`src/rtl/div_sequencer.sv`:
```
// Control sequencer for an iterative divider: accepts an operand pair, loads it over a
// shared bus, runs the datapath for ITER cycles and returns quotient/remainder.
module div_sequencer #(
    parameter int WIDTH = 16,
    parameter int ITER  = 16
) (
    input  logic             clk,
    input  logic             rst,
    input  logic             req_valid,
    output logic             req_ready,
    input  logic [WIDTH-1:0] dividend_in,
    input  logic [WIDTH-1:0] divisor_in,
    output logic [WIDTH-1:0] dp_data,
    output logic             dp_load_dividend,
    output logic             dp_load_divisor,
    output logic             dp_start,
    output logic             dp_enable,
    input  logic [WIDTH-1:0] dp_result,
    input  logic [WIDTH-1:0] dp_residue,
    output logic             rsp_valid,
    input  logic             rsp_ready,
    output logic [WIDTH-1:0] quotient,
    output logic [WIDTH-1:0] remainder,
    output logic             div_by_zero,
    output logic             busy
);

    localparam int CW = $clog2(ITER + 1);

    typedef enum logic [2:0] {
        IDLE,
        LOAD_DVD,
        LOAD_DVS,
        INIT,
        RUN,
        CAPTURE,
        RESP
    } state_t;

    state_t           state_q, state_d;
    logic [CW-1:0]    cnt_q, cnt_d;
    logic [WIDTH-1:0] dvd_q, dvd_d;
    logic [WIDTH-1:0] dvs_q, dvs_d;
    logic [WIDTH-1:0] quot_q, quot_d;
    logic [WIDTH-1:0] rem_q, rem_d;
    logic             dbz_q, dbz_d;
    logic             rsp_valid_q, rsp_valid_d;
    logic             req_ready_q, busy_q;
    logic [WIDTH-1:0] dp_data_q, dp_data_d;
    logic             ld_dvd_q, ld_dvs_q, start_q, enable_q;

    always_comb begin
        state_d = state_q;
        cnt_d   = cnt_q;
        dvd_d   = dvd_q;
        dvs_d   = dvs_q;
        quot_d  = quot_q;
        rem_d   = rem_q;
        dbz_d   = dbz_q;
        case (state_q)
            IDLE: begin
                if (req_valid && req_ready_q) begin
                    dvd_d   = dividend_in;
                    dvs_d   = divisor_in;
                    state_d = LOAD_DVD;
                end
            end
            LOAD_DVD: state_d = LOAD_DVS;
            LOAD_DVS: begin
                // A zero divisor never reaches the datapath; the result is fixed here.
                if (dvs_q == '0) begin
                    quot_d  = '1;
                    rem_d   = dvd_q;
                    dbz_d   = 1'b1;
                    state_d = RESP;
                end else begin
                    state_d = INIT;
                end
            end
            INIT: begin
                cnt_d   = '0;
                state_d = RUN;
            end
            RUN: begin
                cnt_d = cnt_q + CW'(1);
                if (cnt_q == CW'(ITER - 1)) state_d = CAPTURE;
            end
            CAPTURE: begin
                quot_d  = dp_result;
                rem_d   = dp_residue;
                dbz_d   = 1'b0;
                state_d = RESP;
            end
            RESP: begin
                if (rsp_valid_q && rsp_ready) state_d = IDLE;
            end
            default: state_d = IDLE;
        endcase

        // rsp_valid trails RESP entry by one cycle so results settle before being offered.
        rsp_valid_d = (state_q == RESP) && !(rsp_valid_q && rsp_ready);

        dp_data_d = '0;
        if (state_d == LOAD_DVD)      dp_data_d = dvd_d;
        else if (state_d == LOAD_DVS) dp_data_d = dvs_d;
    end

    always_ff @(posedge clk) begin
        if (rst) begin
            state_q     <= IDLE;
            cnt_q       <= '0;
            dvd_q       <= '0;
            dvs_q       <= '0;
            quot_q      <= '0;
            rem_q       <= '0;
            dbz_q       <= 1'b0;
            rsp_valid_q <= 1'b0;
            req_ready_q <= 1'b1;
            busy_q      <= 1'b0;
            dp_data_q   <= '0;
            ld_dvd_q    <= 1'b0;
            ld_dvs_q    <= 1'b0;
            start_q     <= 1'b0;
            enable_q    <= 1'b0;
        end else begin
            state_q     <= state_d;
            cnt_q       <= cnt_d;
            dvd_q       <= dvd_d;
            dvs_q       <= dvs_d;
            quot_q      <= quot_d;
            rem_q       <= rem_d;
            dbz_q       <= dbz_d;
            rsp_valid_q <= rsp_valid_d;
            req_ready_q <= (state_d == IDLE);
            busy_q      <= (state_d != IDLE);
            dp_data_q   <= dp_data_d;
            ld_dvd_q    <= (state_d == LOAD_DVD);
            ld_dvs_q    <= (state_d == LOAD_DVS);
            start_q     <= (state_d == INIT);
            enable_q    <= (state_d == RUN);
        end
    end

    assign req_ready        = req_ready_q;
    assign busy             = busy_q;
    assign rsp_valid        = rsp_valid_q;
    assign quotient         = quot_q;
    assign remainder        = rem_q;
    assign div_by_zero      = dbz_q;
    assign dp_data          = dp_data_q;
    assign dp_load_dividend = ld_dvd_q;
    assign dp_load_divisor  = ld_dvs_q;
    assign dp_start         = start_q;
    assign dp_enable        = enable_q;

endmodule

```
`config.mk`:
```
export PLATFORM = asap7
export DESIGN_NAME = div_sequencer
export DESIGN_NICKNAME = d
export VERILOG_FILES = /design/src/rtl/div_sequencer.sv
export SDC_FILE = /design/constraint.sdc
export NUM_CORES = 1
export LEC_CHECK = 0
export BUFFER_PORTS_ARGS = -buffer_cell BUFx4_ASAP7_75t_R
export CAP_MARGIN = 20
export CORE_UTILIZATION = 40
export CORNER = BC
export CTS_CLUSTER_DIAMETER = 20
export CTS_CLUSTER_SIZE = 12
export DETAILED_ROUTE_END_ITERATION = 10
export PLACE_DENSITY = 0.71
export REMOVE_ABC_BUFFERS = 1
export SETUP_SLACK_MARGIN = 20.0
export SKIP_LAST_GASP = 1
export SYNTH_ARGS = -nofsm -noshare
export SYNTH_HDL_FRONTEND = slang
export SYNTH_SLANG_ARGS = --single-unit
export TNS_END_PERCENT = 30
```
`constraint.sdc`:
```
# times in ps, capacitances in fF
create_clock -name clk -period 216 [get_ports clk]
set_input_delay 21.6 -clock clk [delete_from_list [all_inputs] [get_ports clk]]
set_output_delay 21.6 -clock clk [all_outputs]
set_load 1 [all_outputs]
```
==> results of run 1 <==
-- flip-flops by register name (all words and copies together) (netlist names) --
name,cells
dp_data,16
dvd_q,16
dvs_q,16
quotient,16
remainder,16
cnt_q,5
state_q,3
busy,1
div_by_zero,1
dp_enable,1
dp_load_dividend,1
dp_load_divisor,1
dp_start,1
req_ready,1
rsp_valid,1
-- cells by family (layout without fill, tap and decap cells) --
logic type | count (synthesis) | after routing | synth area share [%]
buffers and inverters | 118 | 309 | 10.7
DFF | 96 | 96 | 45.3
and+or+nand+nor | 175 | 177 | 29.3
AOI/OAI and AO/OA | 79 | 79 | 14.7
-- worst max-delay path by stage --
stage                          start            end  slack [ps]  cells past startpoint
after global routing      state_q[0]    dp_data[11]          18                      5
after global placement      dvs_q[8]   quotient[11]          19                      5
after CTS                  dvs_q[10]  remainder[15]          23                      5
final                     state_q[1]     state_q[0]          23                      5
after floorplan           state_q[2]     state_q[0]        -147                      4
after detailed placement    dvs_q[8]    quotient[6]          16                      5
-- power groups by stage --
stage	Combinational [mW]	Clock [mW]	Sequential [mW]
6_report	0.563	0.377	0.886
3_5_place_dp	0.520	0	0.914
5_1_grt	0.588	0.401	0.891
3_3_place_gp	0.516	0	0.914
2_1_floorplan	0.408	0	0.907
4_1_cts	0.553	0.383	0.886
-- metal layers --
metal,track usage (%),wire length [µm],up-vias
M1,-,-,1985
M2,18.8,567,2559
M3,16.0,664,267
M4,2.26,105,94
M5,4.62,103,0
M6,0,0,0
M7,0,0,-
-- cell type report --
type / count / area share, %
Clock buffer: 12 / 1.53
Inverter: 82 / 4.35
Sequential cell: 96 / 33.9
Timing Repair Buffer: 211 / 23.5
Multi-Input combinational cell: 256 / 33.2
Clock inverter: 4 / 0.388
Tap cell: 90 / 3.17
-- cells in the final DEF, fill, tap and decap left out, types with 16 or more instances in the layout --
master                synthesis  routed
DFFHQNx1_ASAP7_75t_R         96      95
BUFx4_ASAP7_75t_R             0     132
AO32x1_ASAP7_75t_R           16      16
NAND2x1_ASAP7_75t_R          37      37
OR4x1_ASAP7_75t_R            27      26
OR3x1_ASAP7_75t_R            41      41
OR2x2_ASAP7_75t_R            17      17
OA211x2_ASAP7_75t_R          48      48
INVx1_ASAP7_75t_R            81      81
BUFx2_ASAP7_75t_R            23      77
NAND3x1_ASAP7_75t_R          17      18
-- stage by stage --
| step | util [%] | worst slack [ps] | TNS [ps] |
|---|---|---|---|
| global route | 55.1 | 17.7 | 0 |
| finish | 55.1 | 22.9 | 0 |
| CTS | 54.5 | 22.5 | 0 |
| floorplan | - | -147 | -6764 |
| detailed placement | 50.1 | 15.7 | 0 |
| global placement | 50.1 | 19.1 | 0 |
-- critical path, delay by kind of cell (launching register included) --
family	cells	cell delay, ps
AO/OA/AOI/OAI	1	36
buffers and inverters	1	31
flip-flops	1	51
AND/OR/NAND/NOR	3	63
-- repair_timing --
action | in CTS | in global routing
hold endpoints to repair | 80 | 9
cloned | 1 | 1
resized for setup | 0 | 2
hold buffers | 68 | 9
setup endpoints to repair | 16 | 22
pin swaps | 1 | 1
==> results.cfg, run 1 <==
[detailed_routing]
wl_per_cell_um = 1.92
detail_route.drc_violations = 0
dr_total_vias = 4905
drt_wl_total_mm = 1.44
detail_route.iter0.violations = 117
route.antenna.remaining_nets = 0
drt-vias-per-instance = 6.53
first_pass_iters = 6

[yosys]
synth_commonest_cells = DFFHQNx1_ASAP7_75t_R, INVx1_ASAP7_75t_R, OA211x2_ASAP7_75t_R
synth_cell_type_count = 33
synth_largest_type_area_fraction_pct = 45.3
syn-instance-count = 468
synth.ff_latch_count = 96
post-synth-top-count-cell = DFFHQNx1_ASAP7_75t_R
ys_top_cells_by_area = DFFHQNx1_ASAP7_75t_R, OA211x2_ASAP7_75t_R, OR3x1_ASAP7_75t_R, INVx1_ASAP7_75t_R, NAND2x1_ASAP7_75t_R
synth_largest_area_cell = DFFHQNx1_ASAP7_75t_R
netlist_area_um2 = 61.9
postSynthAreaPerCell_um2 = 0.132
yosysWarningCount = 1
leading_register_cell_type_out_of_synthesis = DFFHQNx1_ASAP7_75t_R
asyncSetResetFlopFracSynth_pct = 0
sequential_fraction_of_the_synthesis_area_pct = 45.3

[pwr]
p_seq_share_pct = 48.6
fin_total_pwr_mw = 1.83
comb_power_share_pct = 30.8
swShare_pct = 30.2
power.density_nw_per_um2 = 22100
power.net_switching_mw = 0.551
internal_power_mw = 1.28
power.leakage_nw = 54.6
peak_ir_drop_on_the_vdd_network_mv = 5.76
p_clk_share_pct = 20.6

[sta]
hold_slack_ps = 2.01
layout_worst_path_cycle_share_pct = 89.4
period_minus_slack_ps = 193
worst_slew_pin_slew_ps = 91.8
slew_viol_final = 0
max_clock_skew_ps = 3.65
worst_max_slew_margin_expressed_relative_to_the_limit_pct = 71.3
finalHoldViolCount = 0
rsz0062_at_grt = true
setup_viol_count_final = 0
maxClockFrequency_mhz = 5180

[layout]
seqCellArea_um2 = 28.0
multi_input_area_um2 = 27.5
final_instance_count_excl_fillers = 751
filler_cell_count = 749
drive_above_1_share_pct = 47.7
nNetsFinal = 724
design_area_um2 = 82.7
flow.area_growth_from_synthesis_pct = 33.7
antenna_cells_inserted = 0

[worst_hold_path]
min-delay-path-class = input pin to register
hold_depth = 3
min-delay-start = dividend_in[6]
whs_endpoint = dp_data[6]

[clock_tree]
clk_latency_ps = 49
tritoncts = done
postCtsSetupBuffers = 0
path_clk_slew_ps = 22
cts_htree_levels = 3
clockRootBuffer = BUFx4_ASAP7_75t_R
cts_made_buffers = 9
cts_buffer_depth = 2
clock_sinks = 96

[worst_setup_path]
regToRegStartpoint = state_q[1]
worst-r2r-setup-slack_ps = 23
timing.critical_path.arrival_ps = 235
slowest_stage = DFFHQNx2_ASAP7_75t_R
critical_path.startpoint_type = register
critical_path_required_ps = 258
crit_path_cell_trace = NAND2x1, OR4x2, BUFx3, OA211x2, NOR2x1
crit_path_max_incr_delay_ps = 51
worstReg2RegEnd = state_q[0]
crit_path_end_kind = register
worst_r2r_path_depth = 5
crit_type = register to register
critical_path.max_fanout = 18

[die]
area_of_the_die_um2 = 208
io-pin-count = 124
die_h_um = 14.4
core.rowCount = 45
placeableCoreArea_um2 = 150
start_util_pct = 41.2
die_width_um = 14.4

[global_route]
grt_pass1_vias = 4820
globalRouteOverflowTotal = 0
global_route_wire_length_before_repair_mm = 2.26
pin_count_of_the_biggest_net_entering_global_routing = 52
grt_util_all_layers_pct = 8.45

[flow_run]
maxCapViolations = 0

[status]
status = complete, no violations

[place]
post-dp-hpwl_um = 961
dp_cells = 656
globalplace.congestion = 0.554
dpl-instance-area_um2 = 75.2
buffer_ports.inserted = 123
No activity file was read; power rests on OpenSTA's default activity.
==> run 2, diff against run 1 <==
--- a/config.mk
+++ b/config.mk
@@ -7,12 +7,13 @@
 export LEC_CHECK = 0
 export BUFFER_PORTS_ARGS = -buffer_cell BUFx4_ASAP7_75t_R
 export CAP_MARGIN = 20
-export CORE_UTILIZATION = 40
+export CORE_ASPECT_RATIO = 1.5
+export CORE_UTILIZATION = 35
 export CORNER = BC
 export CTS_CLUSTER_DIAMETER = 20
 export CTS_CLUSTER_SIZE = 12
 export DETAILED_ROUTE_END_ITERATION = 10
-export PLACE_DENSITY = 0.71
+export PLACE_DENSITY = 0.65
 export REMOVE_ABC_BUFFERS = 1
 export SETUP_SLACK_MARGIN = 20.0
 export SKIP_LAST_GASP = 1
==> constraint.sdc (replaced) <==
# times in ps, capacitances in fF
create_clock -name clk -period 216 [get_ports clk]
set_input_delay 10.8 -clock clk [delete_from_list [all_inputs] [get_ports clk]]
set_output_delay 10.8 -clock clk [all_outputs]
set_load 1 [all_outputs]
==> run 2 against run 1 <==
  * Non-clock buffer count grew 67
  * Core utilization shrank 3.8 points
  * Highest routed layer unchanged
  * Largest cell class unchanged
  * Clock power up 25%
==> results.cfg, run 2 (synthesis results as in run 1) <==
[detailed_routing]
wl_per_cell_um = 1.84
dr_total_vias = 5265
detail_route.drc_violations = 0
route.antenna.remaining_nets = 0
drt_wl_total_mm = 1.56
drt-vias-per-instance = 6.20
detail_route.iter0.violations = 126
first_pass_iters = 4

[place]
post-dp-hpwl_mm = 1.01
dp_cells = 684
globalplace.congestion = 0.529
buffer_ports.inserted = 123

[sta]
rsz0062_at_grt = true
slew_viol_final = 0
period_minus_slack_ps = 203
layout_worst_path_cycle_share_pct = 93.8
worst_max_slew_margin_expressed_relative_to_the_limit_pct = 71.3
hold_slack_ps = 1.94
max_clock_skew_ps = 4.37
finalHoldViolCount = 0
setup_viol_count_final = 0
maxClockFrequency_mhz = 4940
worst_slew_pin_slew_ps = 91.9
finalSetupTns_ps = 0

[die]
area_of_the_die_um2 = 235
io-pin-count = 124
die_h_um = 18.3
start_util_pct = 35.4
core.rowCount = 60
placeableCoreArea_um2 = 175
die_width_um = 12.9

[global_route]
grt_util_all_layers_pct = 7.74
grt_pass1_vias = 5174
global_route_wire_length_before_repair_mm = 2.39
globalRouteOverflowTotal = 0
pin_count_of_the_biggest_net_entering_global_routing = 58

[clock_tree]
cts_htree_levels = 3
path_clk_slew_ps = 23
tritoncts = done
cts_buffer_depth = 2
clock_sinks = 96
clockRootBuffer = BUFx4_ASAP7_75t_R
clk_latency_ps = 51
cts_made_buffers = 9

[pwr]
comb_power_share_pct = 31.1
swShare_pct = 31.1
peak_ir_drop_on_the_vdd_network_mv = 6.70
fin_total_pwr_mw = 1.97
p_seq_share_pct = 45.0
power.net_switching_mw = 0.614
power.density_nw_per_um2 = 22000
internal_power_mw = 1.36
p_clk_share_pct = 23.9
power.leakage_nw = 58.8

[worst_setup_path]
worst_r2r_path_depth = 5
crit_type = register to register
timing.critical_path.arrival_ps = 245
critical_path.max_fanout = 57
critical_path.startpoint_type = register
crit_path_end_kind = register
critical_path_required_ps = 258

[layout]
mostFrequentLayoutCell = BUFx2_ASAP7_75t_R
final_cell_mix = BUFx2_ASAP7_75t_R, BUFx4_ASAP7_75t_R, DFFHQNx1_ASAP7_75t_R
filler_cell_count = 885
antenna_cells_inserted = 0
flow.area_growth_from_synthesis_pct = 45.0
drive_above_1_share_pct = 53.1
nNetsFinal = 792
final_instance_count_excl_fillers = 849

[worst_hold_path]
min-delay-path-class = input pin to register
hold_depth = 4

[flow_run]
maxCapViolations = 0

[status]
status = complete, no violations
## run 2: cell types whose count changed in the layout (fill, tap and decap cells not counted), moves of 2 or more
cell and delta:
BUFx3_ASAP7_75t_R +4, BUFx4f_ASAP7_75t_R -2, NAND2x1_ASAP7_75t_R -2, INVx8_ASAP7_75t_R +2
BUFx2_ASAP7_75t_R +63, NAND2x2_ASAP7_75t_R +2, INVx3_ASAP7_75t_R -3
## run 2: path summary, 6_finish.rpt
kind                        start      endpoint  slack, ps
hold / removal    dividend_in[10]   dp_data[10]          2
setup reg to reg       state_q[1]      dvs_q[3]         13
hold reg to reg      remainder[6]  remainder[6]         43
setup / recovery       state_q[1]      dvs_q[3]         13
## run 2: layer usage
metal,global-route usage [%],wire length [µm]
M2,15.8,566
M7,0,0
M6,0,0
M5,3.33,80
M3,16.5,816
M4,1.93,95
## run 2: layout make-up
cell class | instances | area [µm²] | area share [%]
multi-input combinational | 257 | 27.8 | 31.0
sequential | 96 | 28.0 | 31.2
tap | 120 | 3.50 | 3.90
inverter | 82 | 3.60 | 4.01
clock buffer | 11 | 1.47 | 1.64
timing repair buffer | 278 | 24.4 | 27.2
clock inverter | 5 | 0.846 | 0.943
## run 2: worst max-delay path: stages (launching register included)
cell and delay (ps):
DFFHQNx2_ASAP7_75t_R 52, NAND2x1_ASAP7_75t_R 16, OR4x2_ASAP7_75t_R 40, BUFx12f_ASAP7_75t_R 20, NAND2x1_ASAP7_75t_R 21, OA211x2_ASAP7_75t_R 23
## run 2: metrics by stage
stage	utilization, %	setup WS [ps]	cell area (µm²)
after floorplan	-	-147	58.8
after global placement	43.4	14.4	75.9
after detailed placement	43.4	14.1	75.9
after CTS	50.4	19.4	88.2
after global routing	51.3	17.2	89.7
final	51.3	13.5	89.7
## run 2: repair_timing
| action | 4_1_cts | 5_1_grt |
|---|---|---|
| pin swaps | 1 | 5 |
| cloned | 1 | 2 |
| hold buffers | 136 | 4 |
| endpoints found under the hold margin | 84 | 4 |
| resized for setup | 0 | 8 |
| endpoints found under the setup margin | 18 | 61 |
| setup buffers | 0 | 6 |
## run 2: power groups by stage
stage / clock, mW / combinational (mW) / sequential (mW)
after CTS: 0.475 / 0.572 / 0.890
final: 0.472 / 0.613 / 0.889
after global routing: 0.493 / 0.638 / 0.894
after global placement: 0 / 0.507 / 0.918
after detailed placement: 0 / 0.513 / 0.918
after floorplan: 0 / 0.408 / 0.907
==> run 3, diff against run 2 <==
--- a/config.mk
+++ b/config.mk
@@ -6,14 +6,13 @@
 export NUM_CORES = 1
 export LEC_CHECK = 0
 export BUFFER_PORTS_ARGS = -buffer_cell BUFx4_ASAP7_75t_R
-export CAP_MARGIN = 20
 export CORE_ASPECT_RATIO = 1.5
-export CORE_UTILIZATION = 35
+export CORE_UTILIZATION = 54
 export CORNER = BC
 export CTS_CLUSTER_DIAMETER = 20
 export CTS_CLUSTER_SIZE = 12
 export DETAILED_ROUTE_END_ITERATION = 10
-export PLACE_DENSITY = 0.65
+export PLACE_DENSITY = 0.89
 export REMOVE_ABC_BUFFERS = 1
 export SETUP_SLACK_MARGIN = 20.0
 export SKIP_LAST_GASP = 1
==> run 3 against run 2 <==
  * Die area is 31% lower
  * Final cell count fell by 5.8%
  * Clock-buffer cell count grew 2
  * Largest power group unchanged
==> results.cfg, run 3 (synthesis results as in run 1) <==
[global_route]
global_route_wire_length_before_repair_mm = 2.42
grt.busiest_layer = M3
groute.layer.m2.usage_pct = 21.9
pin_count_of_the_biggest_net_entering_global_routing = 52
grt_util_all_layers_pct = 11.8
gr_util_m4_pct = 3.62
gr-usage-m3_pct = 26.9
globalRouteOverflowTotal = 0
grt_pass1_vias = 5229

[sta]
period_minus_slack_ps = 198
worst_slew_pin_slew_ps = 88.0
slew_viol_final = 0
layout_worst_path_cycle_share_pct = 91.7
setup_viol_count_final = 0
maxClockFrequency_mhz = 5050
max_clock_skew_ps = 3.37
worst_max_slew_margin_expressed_relative_to_the_limit_pct = 72.5
rsz0062_at_grt = true
finalHoldViolCount = 0

[die]
placeableCoreArea_um2 = 113
area_of_the_die_um2 = 162
die_width_um = 10.7
io-pin-count = 124
start_util_pct = 54.9
die_h_um = 15.1
core.rowCount = 48

[layout]
flow.area_growth_from_synthesis_pct = 40.0
nNetsFinal = 768
design_area_um2 = 86.6
mostFrequentLayoutCell = BUFx4_ASAP7_75t_R
drive_above_1_share_pct = 51.3
filler_cell_count = 452
antenna_cells_inserted = 0
final_instance_count_excl_fillers = 800
final_cell_mix = BUFx4_ASAP7_75t_R, BUFx2_ASAP7_75t_R, DFFHQNx1_ASAP7_75t_R

[worst_setup_path]
regToRegStartpoint = state_q[1]
crit_type = register to register
crit_path_max_incr_delay_ps = 51
crit_path_cell_trace = NAND2x1, OR4x2, BUFx12f, NAND2x1, OA211x2
worst-r2r-setup-slack_ps = 18
worstPathBufferInverterCount = 1
slowest_stage = DFFHQNx2_ASAP7_75t_R
timing.critical_path.arrival_ps = 239
critical_path.startpoint_type = register
cpLargestDelayFamily = simple AND/OR/NAND/NOR gates
worst_r2r_path_depth = 5
critical_path.max_fanout = 41
crit_path_end_kind = register
worstReg2RegEnd = dvs_q[7]
critical-path-top-cell-by-count = NAND2x1_ASAP7_75t_R
critical_path_required_ps = 257

[clock_tree]
clockRootBuffer = BUFx4_ASAP7_75t_R
tritoncts = done
cts_made_buffers = 9
cts_buffer_depth = 2
path_clk_slew_ps = 21
postCtsSetupBuffers = 0
clock_sinks = 96
clk_latency_ps = 49
cts_htree_levels = 3

[detailed_routing]
drt_wl_total_mm = 1.52
detail_route.iter0.violations = 161
route.antenna.remaining_nets = 0
detail_route.drc_violations = 0
dr_total_vias = 5252
first_pass_iters = 4
drt-vias-per-instance = 6.57
wl_per_cell_um = 1.90

[place]
dp_cells = 661
buffer_ports.inserted = 123
globalplace.congestion = 0.557
dpl-instance-area_um2 = 75.2
post-dp-hpwl_um = 924

[worst_hold_path]
whs_endpoint = remainder[5]
min-delay-start = dp_residue[5]
min-delay-path-class = input pin to register
hold_depth = 5

[status]
status = complete, no violations

[flow_run]
maxCapViolations = 0

[pwr]
peak_ir_drop_on_the_vdd_network_mv = 6.40
power.leakage_nw = 57.2
power.density_nw_per_um2 = 22500
[run 3: changes by cell type in the layout (fill, tap and decap cells not counted), moves of 2 or more]
cell	previous run	this run
BUFx3_ASAP7_75t_R	11	6
BUFx12_ASAP7_75t_R	0	2
INVx8_ASAP7_75t_R	2	0
NAND2x2_ASAP7_75t_R	2	0
BUFx2_ASAP7_75t_R	140	123
NAND2x1_ASAP7_75t_R	35	37
INVx5_ASAP7_75t_R	2	0
[run 3: what timing repair did]
action / in CTS / in global routing
setup endpoints to repair: 1 / 34
cloned: 1 / 0
hold buffers: 120 / 3
pin swaps: 0 / 1
gates resized for setup: 0 / 6
endpoints found under the hold margin: 81 / 3
[run 3: report_power, final]
part | internal (mW) | switching [mW]
clock network | 0.241 | 0.230
logic | 0.320 | 0.262
registers | 0.824 | 0.0681
total | 1.39 | 0.560
[run 3: final cells by class]
type,count,area [µm²],share of cell area [%]
sequential,96,28.0,32.4
multi-input combinational,255,27.3,31.6
timing repair buffer,256,22.7,26.2
inverter,82,3.60,4.16
tap,96,2.80,3.23
clock buffer,13,1.94,2.24
clock inverter,2,0.190,0.219
[run 3: through the flow]
stage | setup slack [ps] | setup TNS (ps) | power (mW) | util, % | hold slack (ps)
final | 17.9 | 0 | 1.95 | 76.9 | 1.37
after global placement | 18.9 | 0 | 1.42 | 66.8 | 31.9
after global routing | 16.4 | 0 | 1.99 | 76.9 | -0.0482
after CTS | 20.1 | 0 | 1.92 | 76.5 | 0.0975
after floorplan | -147 | -6764 | 1.32 | - | 5.53
after detailed placement | 15.3 | 0 | 1.43 | 66.8 | 31.9
[run 3: metal layers]
| metal | vias to the layer above | routed length [µm] |
|---|---|---|
| M2 | 2753 | 460 |
| M5 | 0 | 78 |
| M1 | 2070 | - |
| M6 | 0 | 0 |
| M7 | - | 0 |
| M3 | 344 | 834 |
| M4 | 85 | 146 |
[run 3: worst min-delay path: stages]
cell and delay [ps]:
BUFx2_ASAP7_75t_R 10, BUFx4_ASAP7_75t_R 17, INVx1_ASAP7_75t_R 5, OR3x1_ASAP7_75t_R 11
NAND3x1_ASAP7_75t_R 7
[run 3: how the worst max path moves through the flow]
stage,from,to,slack (ps),cells past startpoint
3_3_place_gp,dvs_q[1],quotient[10],19,5
5_1_grt,state_q[0],dp_data[11],16,5
6_report,state_q[1],dvs_q[7],18,5
3_5_place_dp,state_q[1],dp_data[7],15,5
2_1_floorplan,state_q[2],state_q[0],-147,4
4_1_cts,state_q[1],dp_data[7],20,5
